<file path="config.mk">
export PLATFORM = ihp-sg13g2
export DESIGN_NAME = npu_tile_sequencer
export DESIGN_NICKNAME = d
export VERILOG_FILES = /design/src/rtl/npu_tile_sequencer.sv
export SDC_FILE = /design/constraint.sdc
export NUM_CORES = 1
export LEC_CHECK = 0
export ABC_AREA = 1
export BUFFER_PORTS_ARGS = -buffer_cell sg13g2_buf_1
export CAP_MARGIN = 20
export CORE_MARGIN = 24
export CORE_UTILIZATION = 49
export DETAILED_ROUTE_END_ITERATION = 10
export PLACE_DENSITY = 0.66
export SETUP_SLACK_MARGIN = 0.02
export SYNTH_ARGS = -nofsm -noshare
export SYNTH_HDL_FRONTEND = slang
export SYNTH_SLANG_ARGS = --single-unit
</file>
<file path="constraint.sdc">
create_clock -name clk -period 8 [get_ports clk]
set_input_delay 0.8 -clock clk [delete_from_list [all_inputs] [get_ports clk]]
set_output_delay 0.8 -clock clk [all_outputs]
set_load 0.01 [all_outputs]
</file>
<file path="src/rtl/npu_tile_sequencer.sv">
// -----------------------------------------------------------------------------
// npu_tile_sequencer
//
// Runtime-programmable tile/kernel loop sequencer for the W x W NPU array.
// A per-layer config is latched on start. The block then walks the loop
// nest, innermost first: kernel tap, input-channel tile, tile column,
// tile row, output-channel tile. It emits one address/control beat per
// accumulate step over a valid/ready handshake.
//
// Optional feature macro: NPU_SEQ_ABORT_EN (adds the 'abort' input).
//
// Ports:
//   clk, rst_n        clock (rising edge), asynchronous active-low reset
//   start             single-cycle launch, sampled only in IDLE
//   cfg_nb_tile       spatial tiles per image side
//   cfg_nb_tileb      input-channel tiles
//   cfg_nb_tilec      output-channel tiles
//   busy              high in RUN and DONE
//   beat_valid        beat fields valid (RUN)
//   beat_ready        consumer accepts the current beat
//   abort             (NPU_SEQ_ABORT_EN only) cut the layer short
//   tile_r, tile_c    spatial tile row / column
//   tileb, tilec      input / output channel tile
//   kk                kernel tap 0..K*K-1
//   mem_addr          ((tile_r*nb_tile + tile_c)*nb_tileb + tileb)
//   first_acc         clear accumulator (kk==0 && tileb==0)
//   last_acc          write back output tile (kk==KK-1 && tileb==nb_tileb-1)
//   done              one-cycle completion pulse
//   cfg_err           one-cycle pulse alongside done for an illegal config
// -----------------------------------------------------------------------------
module npu_tile_sequencer #(
    parameter int W            = 8,
    parameter int K            = 5,
    parameter int MAX_NB_TILE  = 4,
    parameter int MAX_NB_TILEB = 16,
    parameter int MAX_NB_TILEC = 16,
    parameter int ADDR_W       = $clog2(MAX_NB_TILE*MAX_NB_TILE*MAX_NB_TILEB)
) (
    input  logic                              clk,
    input  logic                              rst_n,
    input  logic                              start,
    input  logic [$clog2(MAX_NB_TILE):0]      cfg_nb_tile,
    input  logic [$clog2(MAX_NB_TILEB):0]     cfg_nb_tileb,
    input  logic [$clog2(MAX_NB_TILEC):0]     cfg_nb_tilec,
    output logic                              busy,
    output logic                              beat_valid,
    input  logic                              beat_ready,
`ifdef NPU_SEQ_ABORT_EN
    input  logic                              abort,
`endif
    output logic [$clog2(MAX_NB_TILE)-1:0]    tile_r,
    output logic [$clog2(MAX_NB_TILE)-1:0]    tile_c,
    output logic [$clog2(MAX_NB_TILEB)-1:0]   tileb,
    output logic [$clog2(MAX_NB_TILEC)-1:0]   tilec,
    output logic [$clog2(K*K)-1:0]            kk,
    output logic [ADDR_W-1:0]                 mem_addr,
    output logic                              first_acc,
    output logic                              last_acc,
    output logic                              done,
    output logic                              cfg_err
);

    localparam int KK    = K * K;
    localparam int KK_W  = $clog2(KK);
    localparam int T_W   = $clog2(MAX_NB_TILE);
    localparam int TB_W  = $clog2(MAX_NB_TILEB);
    localparam int TC_W  = $clog2(MAX_NB_TILEC);
    localparam int CT_W  = T_W + 1;
    localparam int CB_W  = TB_W + 1;
    localparam int CC_W  = TC_W + 1;

    typedef enum logic [1:0] {S_IDLE, S_RUN, S_DONE} state_e;

    state_e              state_q, state_d;
    logic [CT_W-1:0]     nbt_q, nbt_d;
    logic [CB_W-1:0]     nbb_q, nbb_d;
    logic [CC_W-1:0]     nbc_q, nbc_d;
    logic                err_q, err_d;
    logic [KK_W-1:0]     kk_q, kk_d;
    logic [TB_W-1:0]     tileb_q, tileb_d;
    logic [T_W-1:0]      tile_c_q, tile_c_d;
    logic [T_W-1:0]      tile_r_q, tile_r_d;
    logic [TC_W-1:0]     tilec_q, tilec_d;
    logic [ADDR_W-1:0]   addr_q, addr_d;
    logic                first_q, first_d;
    logic                last_q, last_d;

    logic cfg_bad;
    logic kk_last, tileb_last, tile_c_last, tile_r_last, tilec_last;

    // An empty PE array cannot run any layer, so it is treated like a bad config.
    assign cfg_bad = (cfg_nb_tile  == '0) || (cfg_nb_tile  > CT_W'(MAX_NB_TILE))  ||
                     (cfg_nb_tileb == '0) || (cfg_nb_tileb > CB_W'(MAX_NB_TILEB)) ||
                     (cfg_nb_tilec == '0) || (cfg_nb_tilec > CC_W'(MAX_NB_TILEC)) ||
                     (W < 1);

    assign kk_last     = (kk_q == KK_W'(KK - 1));
    assign tileb_last  = ({1'b0, tileb_q}  == nbb_q - CB_W'(1));
    assign tile_c_last = ({1'b0, tile_c_q} == nbt_q - CT_W'(1));
    assign tile_r_last = ({1'b0, tile_r_q} == nbt_q - CT_W'(1));
    assign tilec_last  = ({1'b0, tilec_q}  == nbc_q - CC_W'(1));

    always_ff @(posedge clk or negedge rst_n) begin
        if (!rst_n) begin
            state_q  <= S_IDLE;
            nbt_q    <= '0;
            nbb_q    <= '0;
            nbc_q    <= '0;
            err_q    <= 1'b0;
            kk_q     <= '0;
            tileb_q  <= '0;
            tile_c_q <= '0;
            tile_r_q <= '0;
            tilec_q  <= '0;
            addr_q   <= '0;
            first_q  <= 1'b0;
            last_q   <= 1'b0;
        end else begin
            state_q  <= state_d;
            nbt_q    <= nbt_d;
            nbb_q    <= nbb_d;
            nbc_q    <= nbc_d;
            err_q    <= err_d;
            kk_q     <= kk_d;
            tileb_q  <= tileb_d;
            tile_c_q <= tile_c_d;
            tile_r_q <= tile_r_d;
            tilec_q  <= tilec_d;
            addr_q   <= addr_d;
            first_q  <= first_d;
            last_q   <= last_d;
        end
    end

    // Next state and next beat. The beat fields are precomputed one cycle
    // ahead so that they leave the block straight from flops.
    always_comb begin
        state_d  = state_q;
        nbt_d    = nbt_q;
        nbb_d    = nbb_q;
        nbc_d    = nbc_q;
        err_d    = err_q;
        kk_d     = kk_q;
        tileb_d  = tileb_q;
        tile_c_d = tile_c_q;
        tile_r_d = tile_r_q;
        tilec_d  = tilec_q;

        unique case (state_q)
            S_IDLE: begin
                if (start) begin
                    nbt_d    = cfg_nb_tile;
                    nbb_d    = cfg_nb_tileb;
                    nbc_d    = cfg_nb_tilec;
                    err_d    = cfg_bad;
                    state_d  = cfg_bad ? S_DONE : S_RUN;
                    kk_d     = '0;
                    tileb_d  = '0;
                    tile_c_d = '0;
                    tile_r_d = '0;
                    tilec_d  = '0;
                end
            end
            S_RUN: begin
                if (beat_ready) begin
                    kk_d = kk_last ? '0 : kk_q + KK_W'(1);
                    if (kk_last) begin
                        tileb_d = tileb_last ? '0 : tileb_q + TB_W'(1);
                        if (tileb_last) begin
                            tile_c_d = tile_c_last ? '0 : tile_c_q + T_W'(1);
                            if (tile_c_last) begin
                                tile_r_d = tile_r_last ? '0 : tile_r_q + T_W'(1);
                                if (tile_r_last) begin
                                    tilec_d = tilec_last ? '0 : tilec_q + TC_W'(1);
                                    if (tilec_last) begin
                                        state_d = S_DONE;
                                    end
                                end
                            end
                        end
                    end
                end
`ifdef NPU_SEQ_ABORT_EN
                // Abort wins over whatever the accepted beat would have done.
                if (abort) begin
                    state_d = S_DONE;
                end
`endif
                // Counters are parked at zero outside RUN so idle outputs stay quiet.
                if (state_d == S_DONE) begin
                    kk_d     = '0;
                    tileb_d  = '0;
                    tile_c_d = '0;
                    tile_r_d = '0;
                    tilec_d  = '0;
                end
            end
            S_DONE: begin
                state_d = S_IDLE;
                err_d   = 1'b0;
            end
            default: begin
                state_d = S_IDLE;
            end
        endcase

        addr_d  = ADDR_W'((ADDR_W'(tile_r_d) * ADDR_W'(nbt_d) + ADDR_W'(tile_c_d))
                          * ADDR_W'(nbb_d) + ADDR_W'(tileb_d));
        first_d = (state_d == S_RUN) && (kk_d == '0) && (tileb_d == '0);
        last_d  = (state_d == S_RUN) && (kk_d == KK_W'(KK - 1)) &&
                  ({1'b0, tileb_d} == nbb_d - CB_W'(1));
    end

    // Control outputs are decoded from the registered state only.
    always_comb begin
        busy       = (state_q != S_IDLE);
        beat_valid = (state_q == S_RUN);
        done       = (state_q == S_DONE);
        cfg_err    = (state_q == S_DONE) && err_q;
    end

    assign tile_r    = tile_r_q;
    assign tile_c    = tile_c_q;
    assign tileb     = tileb_q;
    assign tilec     = tilec_q;
    assign kk        = kk_q;
    assign mem_addr  = addr_q;
    assign first_acc = first_q;
    assign last_acc  = last_q;

endmodule
</file>
== Word level (Yosys, flattened, before mapping) ==
Cells that the tools add are included.
Cells by class
  add/sub/neg operators: 11
  multiplexer cells: 51
  shift operators: 0
  multiply operators: 2
  div/mod/pow operators: 0
  magnitude comparators: 3
  bitwise gates (word level): 0
  equality and inequality tests: 17
  reduce and logical (&&, ||, !) cells: 22
Operator list (count)
  $mux 4: 13
  $mux 2: 22
  $mux 5: 6
  $pmux 4 s2: 2
  $eq 4x5->1: 3
  $logic_not 5->1: 3
  $ne 3x1->1 const B: 5
  $sub 5x1->5 const B: 3
  $pmux 2 s2: 3
  $eq 5x5->1 const B: 2
  $gt 5x5->1 const B: 2
  $pmux 5 s2: 1
  $add 4x1->4 const B: 2
  $add 8x4->8: 1
  $mul 6x5->8: 1
  $reduce_and 7->1: 1
  $add 5x2->6: 1
  $eq 2x3->1: 2
  $mux 3: 2
  $reduce_bool 2->1: 3
  $add 5x1->5 const B: 1
  $logic_and 1x1->1: 5
  $logic_or 1x1->1: 5
  $mul 2x3->5: 1
  other kinds (12): 16
Storage, ports and cells
  latch bits: 0
  register bits: 43
  bits in read-only memories: 0
  word-level logic and storage cells: 119
  output and inout port bits: 31
  memories: 0
  bits in writable memories: 0
  bits of input ports: 17

== Logic depth before layout (Yosys ltp) ==
Gate-level depths: netlist of run 1.
  word-level depth: 16
  mapped depth: 41
  gate-level depth less buffers: 41

== Worst setup path after synthesis of run 1 ==
No wires, ideal clock.
  kind: input -> register
  start: in beat_ready
  end: reg addr_q[7] (netlist: mem_addr[7])
  stages on the path: 28
  setup slack: 4.787 ns
  required time: 7.882 ns
  data arrival time: 3.095 ns
  path buffers: 0
  setup time: 0.118 ns
  cells stage by stage: inv_1 nor2_2 nand3_1 nor2b_2 nand2_2 nand2_1 nand3_1 nand2_2 nand2_1 xor2_1 xnor2_1 nand2_2 nand2_2 nor2_2 nand3_1 nand3_1 nand3_1 nand2_2 nand2_2 nand3_1 nand3_1 o21ai_1 nand2_1 nand2_2 nand2_2 nand2_1 nand2_2 nand2_2
Between the ends
  cells in the longest elaborated chain, start to end: 9
  elaborated cells between the ends (all ways): 16
  those cells by class: add/sub (2); mul (2); eq/ne (1); mux (11)
Ends and longest elaborated chain
  from (decl): line 47  | input logic beat_ready,
  $mux 2: line 165  | if (beat_ready) begin
  $mux 2: line 149  | unique case (state_q)
  $eq 2x2->1: line 190  | if (state_d == S_DONE) begin
  $mux 2 (*): line 190
  $pmux 2 s2 (*): line 149
  named net tile_r_d[1]: line 82  | logic [T_W-1:0] tile_r_q, tile_r_d;
  $mul 2x3->5 (*): line 207  | addr_d = ADDR_W'((ADDR_W'(tile_r_d) * ADDR_W'(nbt_d) + ADDR_W'(tile_c_d))
  $add 5x2->6 (*): line 207
  $mul 6x5->8 (*): line 208  | * ADDR_W'(nbb_d) + ADDR_W'(tileb_d));
  $add 8x4->8 (*): line 208
  named net addr_d[7]: line 84  | logic [ADDR_W-1:0] addr_q, addr_d;
  to (signal assigned): line 129  | addr_q <= addr_d;
  to (decl): line 84
Mark *: on every way through the listed nets, which the timed path passes. The rest lies on a longest branch. The select of a mux whose other input is x is not followed.
A chain may end at the register's enable or synchronous reset.

== Final worst setup path of run 1 ==
  start: in beat_ready
  end: reg addr_q[7] (netlist: mem_addr[7])
Between the ends
  elaborated cells between the ends (all ways): 16
  those cells by class: add/sub (2); mul (2); eq/ne (1); mux (11)
RTL lines
  $mux 2: line 165
  $mux 2: line 149
  $eq 2x2->1: line 190
  $mux 2 (*): line 190
  $pmux 2 s2 (*): line 149
  named net tile_c_d[0]: line 81  | logic [T_W-1:0] tile_c_q, tile_c_d;
  $add 5x2->6 (*): line 207
  $mul 6x5->8 (*): line 208
  $add 8x4->8 (*): line 208
  named net addr_d[7]: line 84
Marks and branches as above.

==> metrics, run 1 <==
top area cells in the synthesized netlist=dfrbpq_1 35%, nand2_1 11%, xnor2_1 9.5%, inv_1 7.5%, nand3_1 6.3%; Rows=28; Max Buffers Root-to-Sink=2; number of tapcells=0; vias post-DR=roughly 3200; Mapped Nets=approximately 520; CP Capture Type=register; post-synthesis sequential area ratio=0.346; P_sw=223 µW; worst clock skew=approximately 0.0066 ns; antenna violations before repair=0; root buffer cell=buf_4; slowest CP cell=nand3_1; syn_area_per_cell=roughly 12 µm²; Chip Width=around 160 µm; sum of net half-perimeters after detailed placement=9670 µm; I/O pins=between 40 and 50; Cells after Synth=501; HP Class=reg -> reg; clock group share of total power=0.126; Post-CTS Setup Inserts=0; sequential power share=0.521; per-cell routed wire length=approximately 20 µm; Crit Path Max Fanout=5; CTS tree=done; Core Area=around 0.012 mm²; CTS Buf Count=9; # setup viols final=0; Setup WS pre-CTS=4.28 ns; setup tns final=0 ns; fraction of layout cells with a size suffix above 1=0.0758; final WL=between 10000 and 15000 µm; Syn Std Cell Area=approximately 0.006 mm²; Tightest Pin Transition=0.342 ns; pins over their fanout limit=0; combinational fraction of design power=0.353; Commonest cells post-synth=96 x nand2_1, 84 x inv_1, 52 x nor2_1; first-pass GRT wire length=18700 µm; vias in the first global route=around 3100; final net count=~580; CP Launch Type=input pin; fin area=0.00662 mm²; Rel. slew slack=0.864; CP Data Required Time=slightly above 8 ns; most used cell, CP=nand3_1; Clock Latency Late Sink=0.22 ns; chip height=approximately 160 µm; post-synthesis compound-gate area fraction=0.0768; Seq cells post-synth=43; Worst path max stage delay=between 0.2 and 0.25 ns; status=finished clean; Post-synth top flop=dfrbpq_1; top cell type's share of synthesized area=0.346; total track usage=0.0622; worst hold slack=around 0.31 ns; Hold-fix buffers, CTS=0; Routability Congestion=0.507; largest net degree at the start of global routing=9; post_cts resized=0; WS Path Type=in -> reg; Post-DP Area=around 0.0065 mm²; Final Hold Viols=0; drt drc=0; most common cell in the synthesized netlist=nand2_1; Max-Cap Viols=0; Worst-path clk slew=approximately 0.050 ns; First DRT Iteration DRCs=around 160; synth unique cells=26; first-pass detailed-route iteration total=4; ANT nets after route=0; Final period util=0.439; PnR worst setup slack=about 4.5 ns; GR Overflow Total=0; mux cell area share after synthesis=0.00596; post-synthesis xor/xnor area fraction=0.126; Sw Ratio=0.308; internal power=approximately 500 µW; Layout area overhead=8.67%; Tmin final=between 3 and 4 ns; max-slew violations=0; CP arrival=3.62 ns; Sink Count=43; P per Cell Area=109 mW/mm²; Starting Density=0.517; Static Leakage=around 0.34 µW; unrepaired setup endpoints after global routing=no; final core utilization=0.562; simple-gate share of the synthesized area=0.361; Worst IR Drop VDD=roughly 0.0018 V; main combinational cell family by area after synthesis=simple AND/OR/NAND/NOR gates; via-per-instance ratio=5.57; cell taking the most area after synthesis=dfrbpq_1; Die ar.=between 0.02 and 0.03 mm²; YS warnings=1; htree depth=3; input/output buffers=47; Ant. Diodes=0; FMAX=about 0.28 GHz
==> routing by layer <==
| layer | up-vias | global-route usage | part of all wire | routed length [µm] |
|---|---|---|---|---|
| Metal5 | - | 0 | 0.0023 | 26 |
| Metal4 | 3 | 0.000873 | 0.039 | 449 |
| Metal3 | 80 | 0.0917 | 0.40 | 4560 |
| Metal2 | 1343 | 0.165 | 0.56 | 6400 |
| Metal1 | 1732 | - | - | - |
==> cell type report <==
type                       count  area, µm²
clock buffer                   9        131
clock inverter                 5       27.2
fill                         728       5170
inverter                      86        472
multi-input combinational    367       3470
sequential                    43       2110
timing repair buffer          57        414
==> worst paths after layout <==
kind / from / endpoint / slack (ns) / depth (start not counted)
max in group asynchronous: rst_n / tilec[1] / 6.43 / 4
min in group asynchronous: rst_n / nbt_q[2] / 0.84 / 1
worst max register to register: nbc_q[0] / mem_addr[7] / 4.63 / 31
worst min-delay path: err_q / err_q / 0.31 / 2
worst min register to register: err_q / err_q / 0.31 / 2
worst max-delay path: beat_ready / mem_addr[7] / 4.49 / 26
==> power by group through the flow <==
stage | logic [µW] | registers (µW) | clock network [µW]
after floorplan | 183 | 386 | 0
final | 255 | 377 | 91.3
after global placement | 252 | 381 | 0
after global routing | 292 | 382 | 103
after CTS | 258 | 378 | 93.8
after detailed placement | 257 | 381 | 0
==> through the flow <==
stage,power [µW],std cells
floorplan,569,501
detailed placement,638,553
global placement,632,553
CTS,730,567
global route,777,567
finish,724,567
==> logic make-up (layout without fill, tap and decap cells) <==
group	count (synthesis)	after routing
buffers and inverters	91	157
XOR/XNOR	53	53
multiplexers	2	2
AND/OR/NAND/NOR	263	263
flip-flops	43	43
AO/OA/AOI/OAI	49	49
==> registers in the layout, summed over array words and instances, names as in the netlist <==
| signal | count |
|---|---|
| last_acc | 1 |
| mem_addr | 8 |
| state_q | 2 |
| nbc_q | 5 |
| tile_c | 2 |
| nbt_q | 3 |
| nbb_q | 5 |
| tileb | 4 |
| tilec | 4 |
| kk | 5 |
| tile_r | 2 |
| err_q | 1 |
| first_acc | 1 |
==> cells in the final DEF, fill, tap and decap left out, drive strengths merged <==
cell,n
a21o,1
a21oi,20
a22oi,8
and2,2
buf,66
dfrbpq,43
inv,91
mux2,2
nand2,117
nand2b,12
nand3,42
nand4,7
nor2,59
nor2b,11
nor3,9
nor4,3
o21ai,20
or2,1
xnor2,40
xor2,13
==> worst max-delay path: cells and delay by family <==
kind	cells	cell delay [ns]
compound gates	3	0.43
buf+inv	2	0.14
simple gates	21	2.25
Note: power is estimated with default switching activity, not from simulation.
==> run 2, diff against run 1 <==
==> constraint.sdc (replaced) <==
create_clock -name clk -period 3.5 [get_ports clk]
set_input_delay 0.35 -clock clk [delete_from_list [all_inputs] [get_ports clk]]
set_output_delay 0.35 -clock clk [all_outputs]
set_load 0.01 [all_outputs]
==> metrics, run 2 (same netlist as run 1, synthesis figures left out) <==
sum of net half-perimeters after detailed placement=9600 µm (-0.76%); Power Total=1680 µW (+130%); input/output buffers=47 (unchanged); htree depth=3 (unchanged); max-slew violations=0 (unchanged); first-pass GRT wire length=18500 µm (-0.96%); fin area=0.00677 mm² (+2.2%); Rows=28 (unchanged); Max Buffers Root-to-Sink=2 (unchanged); CTS tree=done; Core Area=0.0118 mm² (unchanged); final WL=11600 µm (+1.8%); root buffer cell=buf_4; final net count=594 (+2.2%); Final Hold Viols=0 (unchanged); drt drc=0 (unchanged); worst clock skew=0.0104 ns (+0.00384 ns); # setup viols final=0 (unchanged); status=finished clean; CP Capture Type=register; Die ar.=0.0254 mm² (unchanged); vias post-DR=3180 (+0.70%); slowest CP cell=dfrbpq_2; Crit Path Max Fanout=5 (unchanged); chip height=160 µm (unchanged); Static Leakage=0.336 µW (-0.77%); WS Path Type=reg -> reg; ANT nets after route=0 (unchanged); Sink Count=43 (unchanged); Ant. Diodes=0 (unchanged); Starting Density=0.517 (unchanged); setup tns final=0 ns (unchanged); FMAX=roughly 0.31 GHz; GR Overflow Total=0 (unchanged); Layout area overhead=11.0%; Chip Width=160 µm (unchanged); pins over their fanout limit=0 (unchanged); Hold-fix buffers, CTS=0 (unchanged); most used cell, CP=nand2_1; vias in the first global route=3080 (-1.6%); CP Data Required Time=3.61 ns (-4.50 ns); Max-Cap Viols=0 (unchanged); Worst IR Drop VDD=0.00504 V (+180%); antenna violations before repair=0 (unchanged); commonest non-fill, non-tap cell in the layout=nand2_1; final core utilization=0.574 (+0.0123); CTS Buf Count=9 (unchanged); Final period util=0.908; total track usage=0.0613 (-0.000918); fraction of layout cells with a size suffix above 1=0.0948 (+0.0190); CP arrival=3.29 ns (-0.33 ns); unrepaired setup endpoints after global routing=no; first-pass detailed-route iteration total=4 (unchanged); Clock Latency Late Sink=0.23 ns (about the same); CP Launch Type=register; Worst-path clk slew=0.05 ns (about the same); Routability Congestion=0.507 (about the same); Rel. slew slack=0.871 (+0.00686); Tmin final=between 3 and 4 ns; largest net degree at the start of global routing=9 (unchanged); Post-DP Area=0.00648 mm² (+0.22%); HP Class=in -> async; most frequent cells in the layout=94 x nand2_1, 88 x inv_1, 68 x buf_1, 50 x nor2_1, 42 x nand3_1; per-cell routed wire length=20.1 µm (-0.50%); Tightest Pin Transition=0.325 ns (-0.0172 ns); number of tapcells=0 (unchanged); P per Cell Area=248 mW/mm² (+130%); Largest register FFs=8 (unchanged); First DRT Iteration DRCs=197 (+27%); Worst path max stage delay=0.20 ns (-0.04 ns); via-per-instance ratio=5.48 (-1.6%); I/O pins=48 (unchanged)
[run 2: cell count changes in the layout (fill, tap and decap cells not counted), moves of 2 or more]
cell      change
dfrbpq_1      -3
nand2_1       -2
buf_4         +2
dfrbpq_2      +3
nand2_2       +2
nor2_1        -2
buf_1        +11
nor2_2        +2
[run 2: timing repair]
action,in CTS,in global routing
endpoints found under the setup margin,0,3
resized for setup,0,10
setup buffers,0,11
[run 2: worst paths after layout]
kind	start	endpoint	slack [ns]	depth (start not counted)
worst max-delay path	nbb_q[0]	mem_addr[7]	0.32	35
worst min-delay path	rst_n	nbt_q[2]	0.29	1
worst max register to register	nbb_q[0]	mem_addr[7]	0.32	35
worst min register to register	err_q	err_q	0.31	2
max in group asynchronous	rst_n	mem_addr[3]	2.23	5
min in group clk	cfg_nb_tilec[1]	nbc_q[1]	0.30	3
[run 2: stage by stage]
step	hold slack, ns	setup WS (ns)	instances
2_1_floorplan	0.280	0.661	501
3_3_place_gp	0.302	0.351	555
3_5_place_dp	0.299	0.244	555
4_1_cts	0.283	0.225	569
5_1_grt	0.278	0.0268	580
6_report	0.294	0.321	580
[run 2: per-layer routing]
| metal | GRT usage | up-vias | routed length (µm) |
|---|---|---|---|
| Metal5 | 0 | - | 34 |
| Metal4 | 0.000175 | 4 | 335 |
| Metal3 | 0.0879 | 68 | 4610 |
| Metal2 | 0.166 | 1360 | 6660 |
| Metal1 | - | 1748 | - |
[run 2: layout make-up]
type	instances	area, µm²
fill	697	5020
clock inverter	5	27.2
sequential	43	2110
multi-input combinational	367	3500
inverter	86	474
timing repair buffer	70	523
clock buffer	9	131
[run 2: power breakdown]
| part | switching, µW | total [µW] | internal [µW] |
|---|---|---|---|
| sequential | 46.7 | 863 | 817 |
| combinational | 359 | 601 | 241 |
| clock | 116 | 215 | 98.9 |
[run 2: critical path, delay by kind of cell (launching register included)]
family	cells	cell delay, ns
compound gates	1	0.13
xor+xnor	3	0.39
buf+inv	3	0.22
flops	1	0.20
simple gates	28	2.14
==> run 3, diff against run 2 <==
--- a/config.mk
+++ b/config.mk
@@ -10,8 +10,10 @@
 export CAP_MARGIN = 20
 export CORE_MARGIN = 24
 export CORE_UTILIZATION = 49
+export CTS_BUF_LIST = sg13g2_buf_8
 export DETAILED_ROUTE_END_ITERATION = 10
 export PLACE_DENSITY = 0.66
+export REMOVE_ABC_BUFFERS = 1
 export SETUP_SLACK_MARGIN = 0.02
 export SYNTH_ARGS = -nofsm -noshare
 export SYNTH_HDL_FRONTEND = slang
==> metrics, run 3 (same netlist as run 1, synthesis figures left out) <==
via-per-instance ratio=5.55 (+1.2%); Max-Cap Viols=0 (unchanged); Die ar.=0.0254 mm² (unchanged); Core Area=0.0118 mm² (unchanged); First DRT Iteration DRCs=214 (+8.6%); Final period util=0.923 (+0.0151); final core utilization=0.600 (+0.0257); status=finished clean; Crit Path Max Fanout=5 (unchanged); Max Buffers Root-to-Sink=2 (unchanged); P per Cell Area=259 mW/mm² (+4.3%); Worst Reg-to-Reg Cells=33 (-5.7%); Routability Congestion=0.509 (+0.32%); CP Data Required Time=3.55 ns (-0.06 ns); input/output buffers=47 (unchanged); # setup viols final=0 (unchanged); chip height=160 µm (unchanged); Hold-fix buffers, CTS=0 (unchanged); root buffer cell=buf_8; FMAX=0.309 GHz (-1.6%); Rel. slew slack=0.861 (-0.00914); WS Path Type=reg -> reg; Sink Count=43 (unchanged); I/O pins=48 (unchanged); first-pass detailed-route iteration total=4 (unchanged); Worst-path clk slew=0.03 ns (-0.02 ns); vias post-DR=3352 (+5.4%); per-cell routed wire length=20.3 µm (+1.4%); Largest register FFs=8 (unchanged); Starting Density=0.517 (unchanged); commonest non-fill, non-tap cell in the layout=buf_1; Tmin final=3.23 ns (+0.0528 ns); Final Hold Viols=0 (unchanged); CP bufs+invs=7 (+4); CP Capture Type=register; # fillers=687 (-1.4%); largest net degree at the start of global routing=9 (unchanged); max-slew violations=0 (unchanged); Worst path max stage delay=0.20 ns (about the same); antenna violations before repair=0 (unchanged); final WL=12300 µm (+5.6%); Chip Width=160 µm (unchanged); Clock Latency Late Sink=0.17 ns (-0.06 ns); pins over their fanout limit=0 (unchanged); Rows=28 (unchanged); Hold Crit Depth=2; number of tapcells=0 (unchanged); total track usage=0.0647 (+0.00341); worst hold slack=0.327 ns (+0.0331 ns); Crit path depth=33 (-5.7%); sum of net half-perimeters after detailed placement=9810 µm (+2.2%); GR Overflow Total=0 (unchanged); delay-heaviest family, CP=simple AND/OR/NAND/NOR gates; first-pass GRT wire length=19400 µm (+5.1%); Worst IR Drop VDD=0.00206 V (-59%); Layout area overhead=16.0%; Static Leakage=0.324 µW (-3.7%); worst clock skew=0.00463 ns (-0.00581 ns); final net count=618 (+4.0%); CP arrival=3.28 ns (about the same); ANT nets after route=0 (unchanged); htree depth=3 (unchanged); most used cell, CP=nand3_1; Tightest Pin Transition=0.347 ns (+0.0229 ns); fraction of layout cells with a size suffix above 1=0.114 (+0.0194); Ant. Diodes=0 (unchanged); CP Launch Type=register; HP Class=reg -> reg; vias in the first global route=3174 (+3.1%); slowest CP cell=dfrbpq_2; most frequent cells in the layout=90 x buf_1, 88 x inv_1, 86 x nand2_1, 48 x nor2_1, 42 x nand3_1; drt drc=0 (unchanged); CTS Buf Count=9 (unchanged); CTS tree=done
## run 3: area by class of cell
class                      instances  area, µm²  area share
clock buffer                       9        212      0.0300
clock inverter                     5       27.2     0.00385
inverter                          86        474      0.0670
multi-input combinational        367       3540       0.501
sequential                        43       2110       0.299
timing repair buffer              94        700      0.0991
## run 3: stage by stage
step	std cells	power (µW)	area (µm²)	TNS, ns	setup WS [ns]
after global routing	604	1950	7070	-0.0378	-0.0256
after global placement	555	1450	6480	0	0.267
after floorplan	496	1300	6050	0	0.447
after detailed placement	555	1460	6480	0	0.176
final	604	1830	7070	0	0.268
after CTS	569	1790	6720	0	0.159
## run 3: report_power, final
part | internal (µW) | total [µW] | switching (µW)
logic | 260 | 637 | 377
clock network | 193 | 326 | 132
registers | 820 | 867 | 46.4
## run 3: repair_timing
| item | CTS | global route |
|---|---|---|
| endpoints found under the setup margin | 0 | 4 |
| setup buffers | 0 | 35 |
| gates resized for setup | 0 | 23 |
## run 3: metal layers
| layer | GRT usage | vias to the layer above | wire length, µm | share of wire |
|---|---|---|---|---|
| Metal3 | 0.0975 | 78 | 5020 | 0.41 |
| Metal5 | 0 | - | 0 | 0 |
| Metal1 | - | 1800 | - | - |
| Metal4 | 0.00210 | 0 | 460 | 0.037 |
| Metal2 | 0.167 | 1474 | 6810 | 0.55 |
## run 3: worst paths after layout
kind                                from     endpoint  slack [ns]
worst min-delay path               err_q        err_q        0.33
worst min register to register     err_q        err_q        0.33
min in group asynchronous          rst_n     nbt_q[0]        0.50
worst max register to register  nbb_q[0]  mem_addr[5]        0.27
max in group asynchronous          rst_n     last_acc        2.20
worst max-delay path            nbb_q[0]  mem_addr[5]        0.27
## run 3: worst reg2reg max path: cells and delay by family, from the launching register on
kind	cells	stage delay, ns
AO/OA/AOI/OAI	1	0.17
XOR/XNOR	3	0.29
buffers and inverters	7	0.66
flip-flops	1	0.20
AND/OR/NAND/NOR	22	1.79
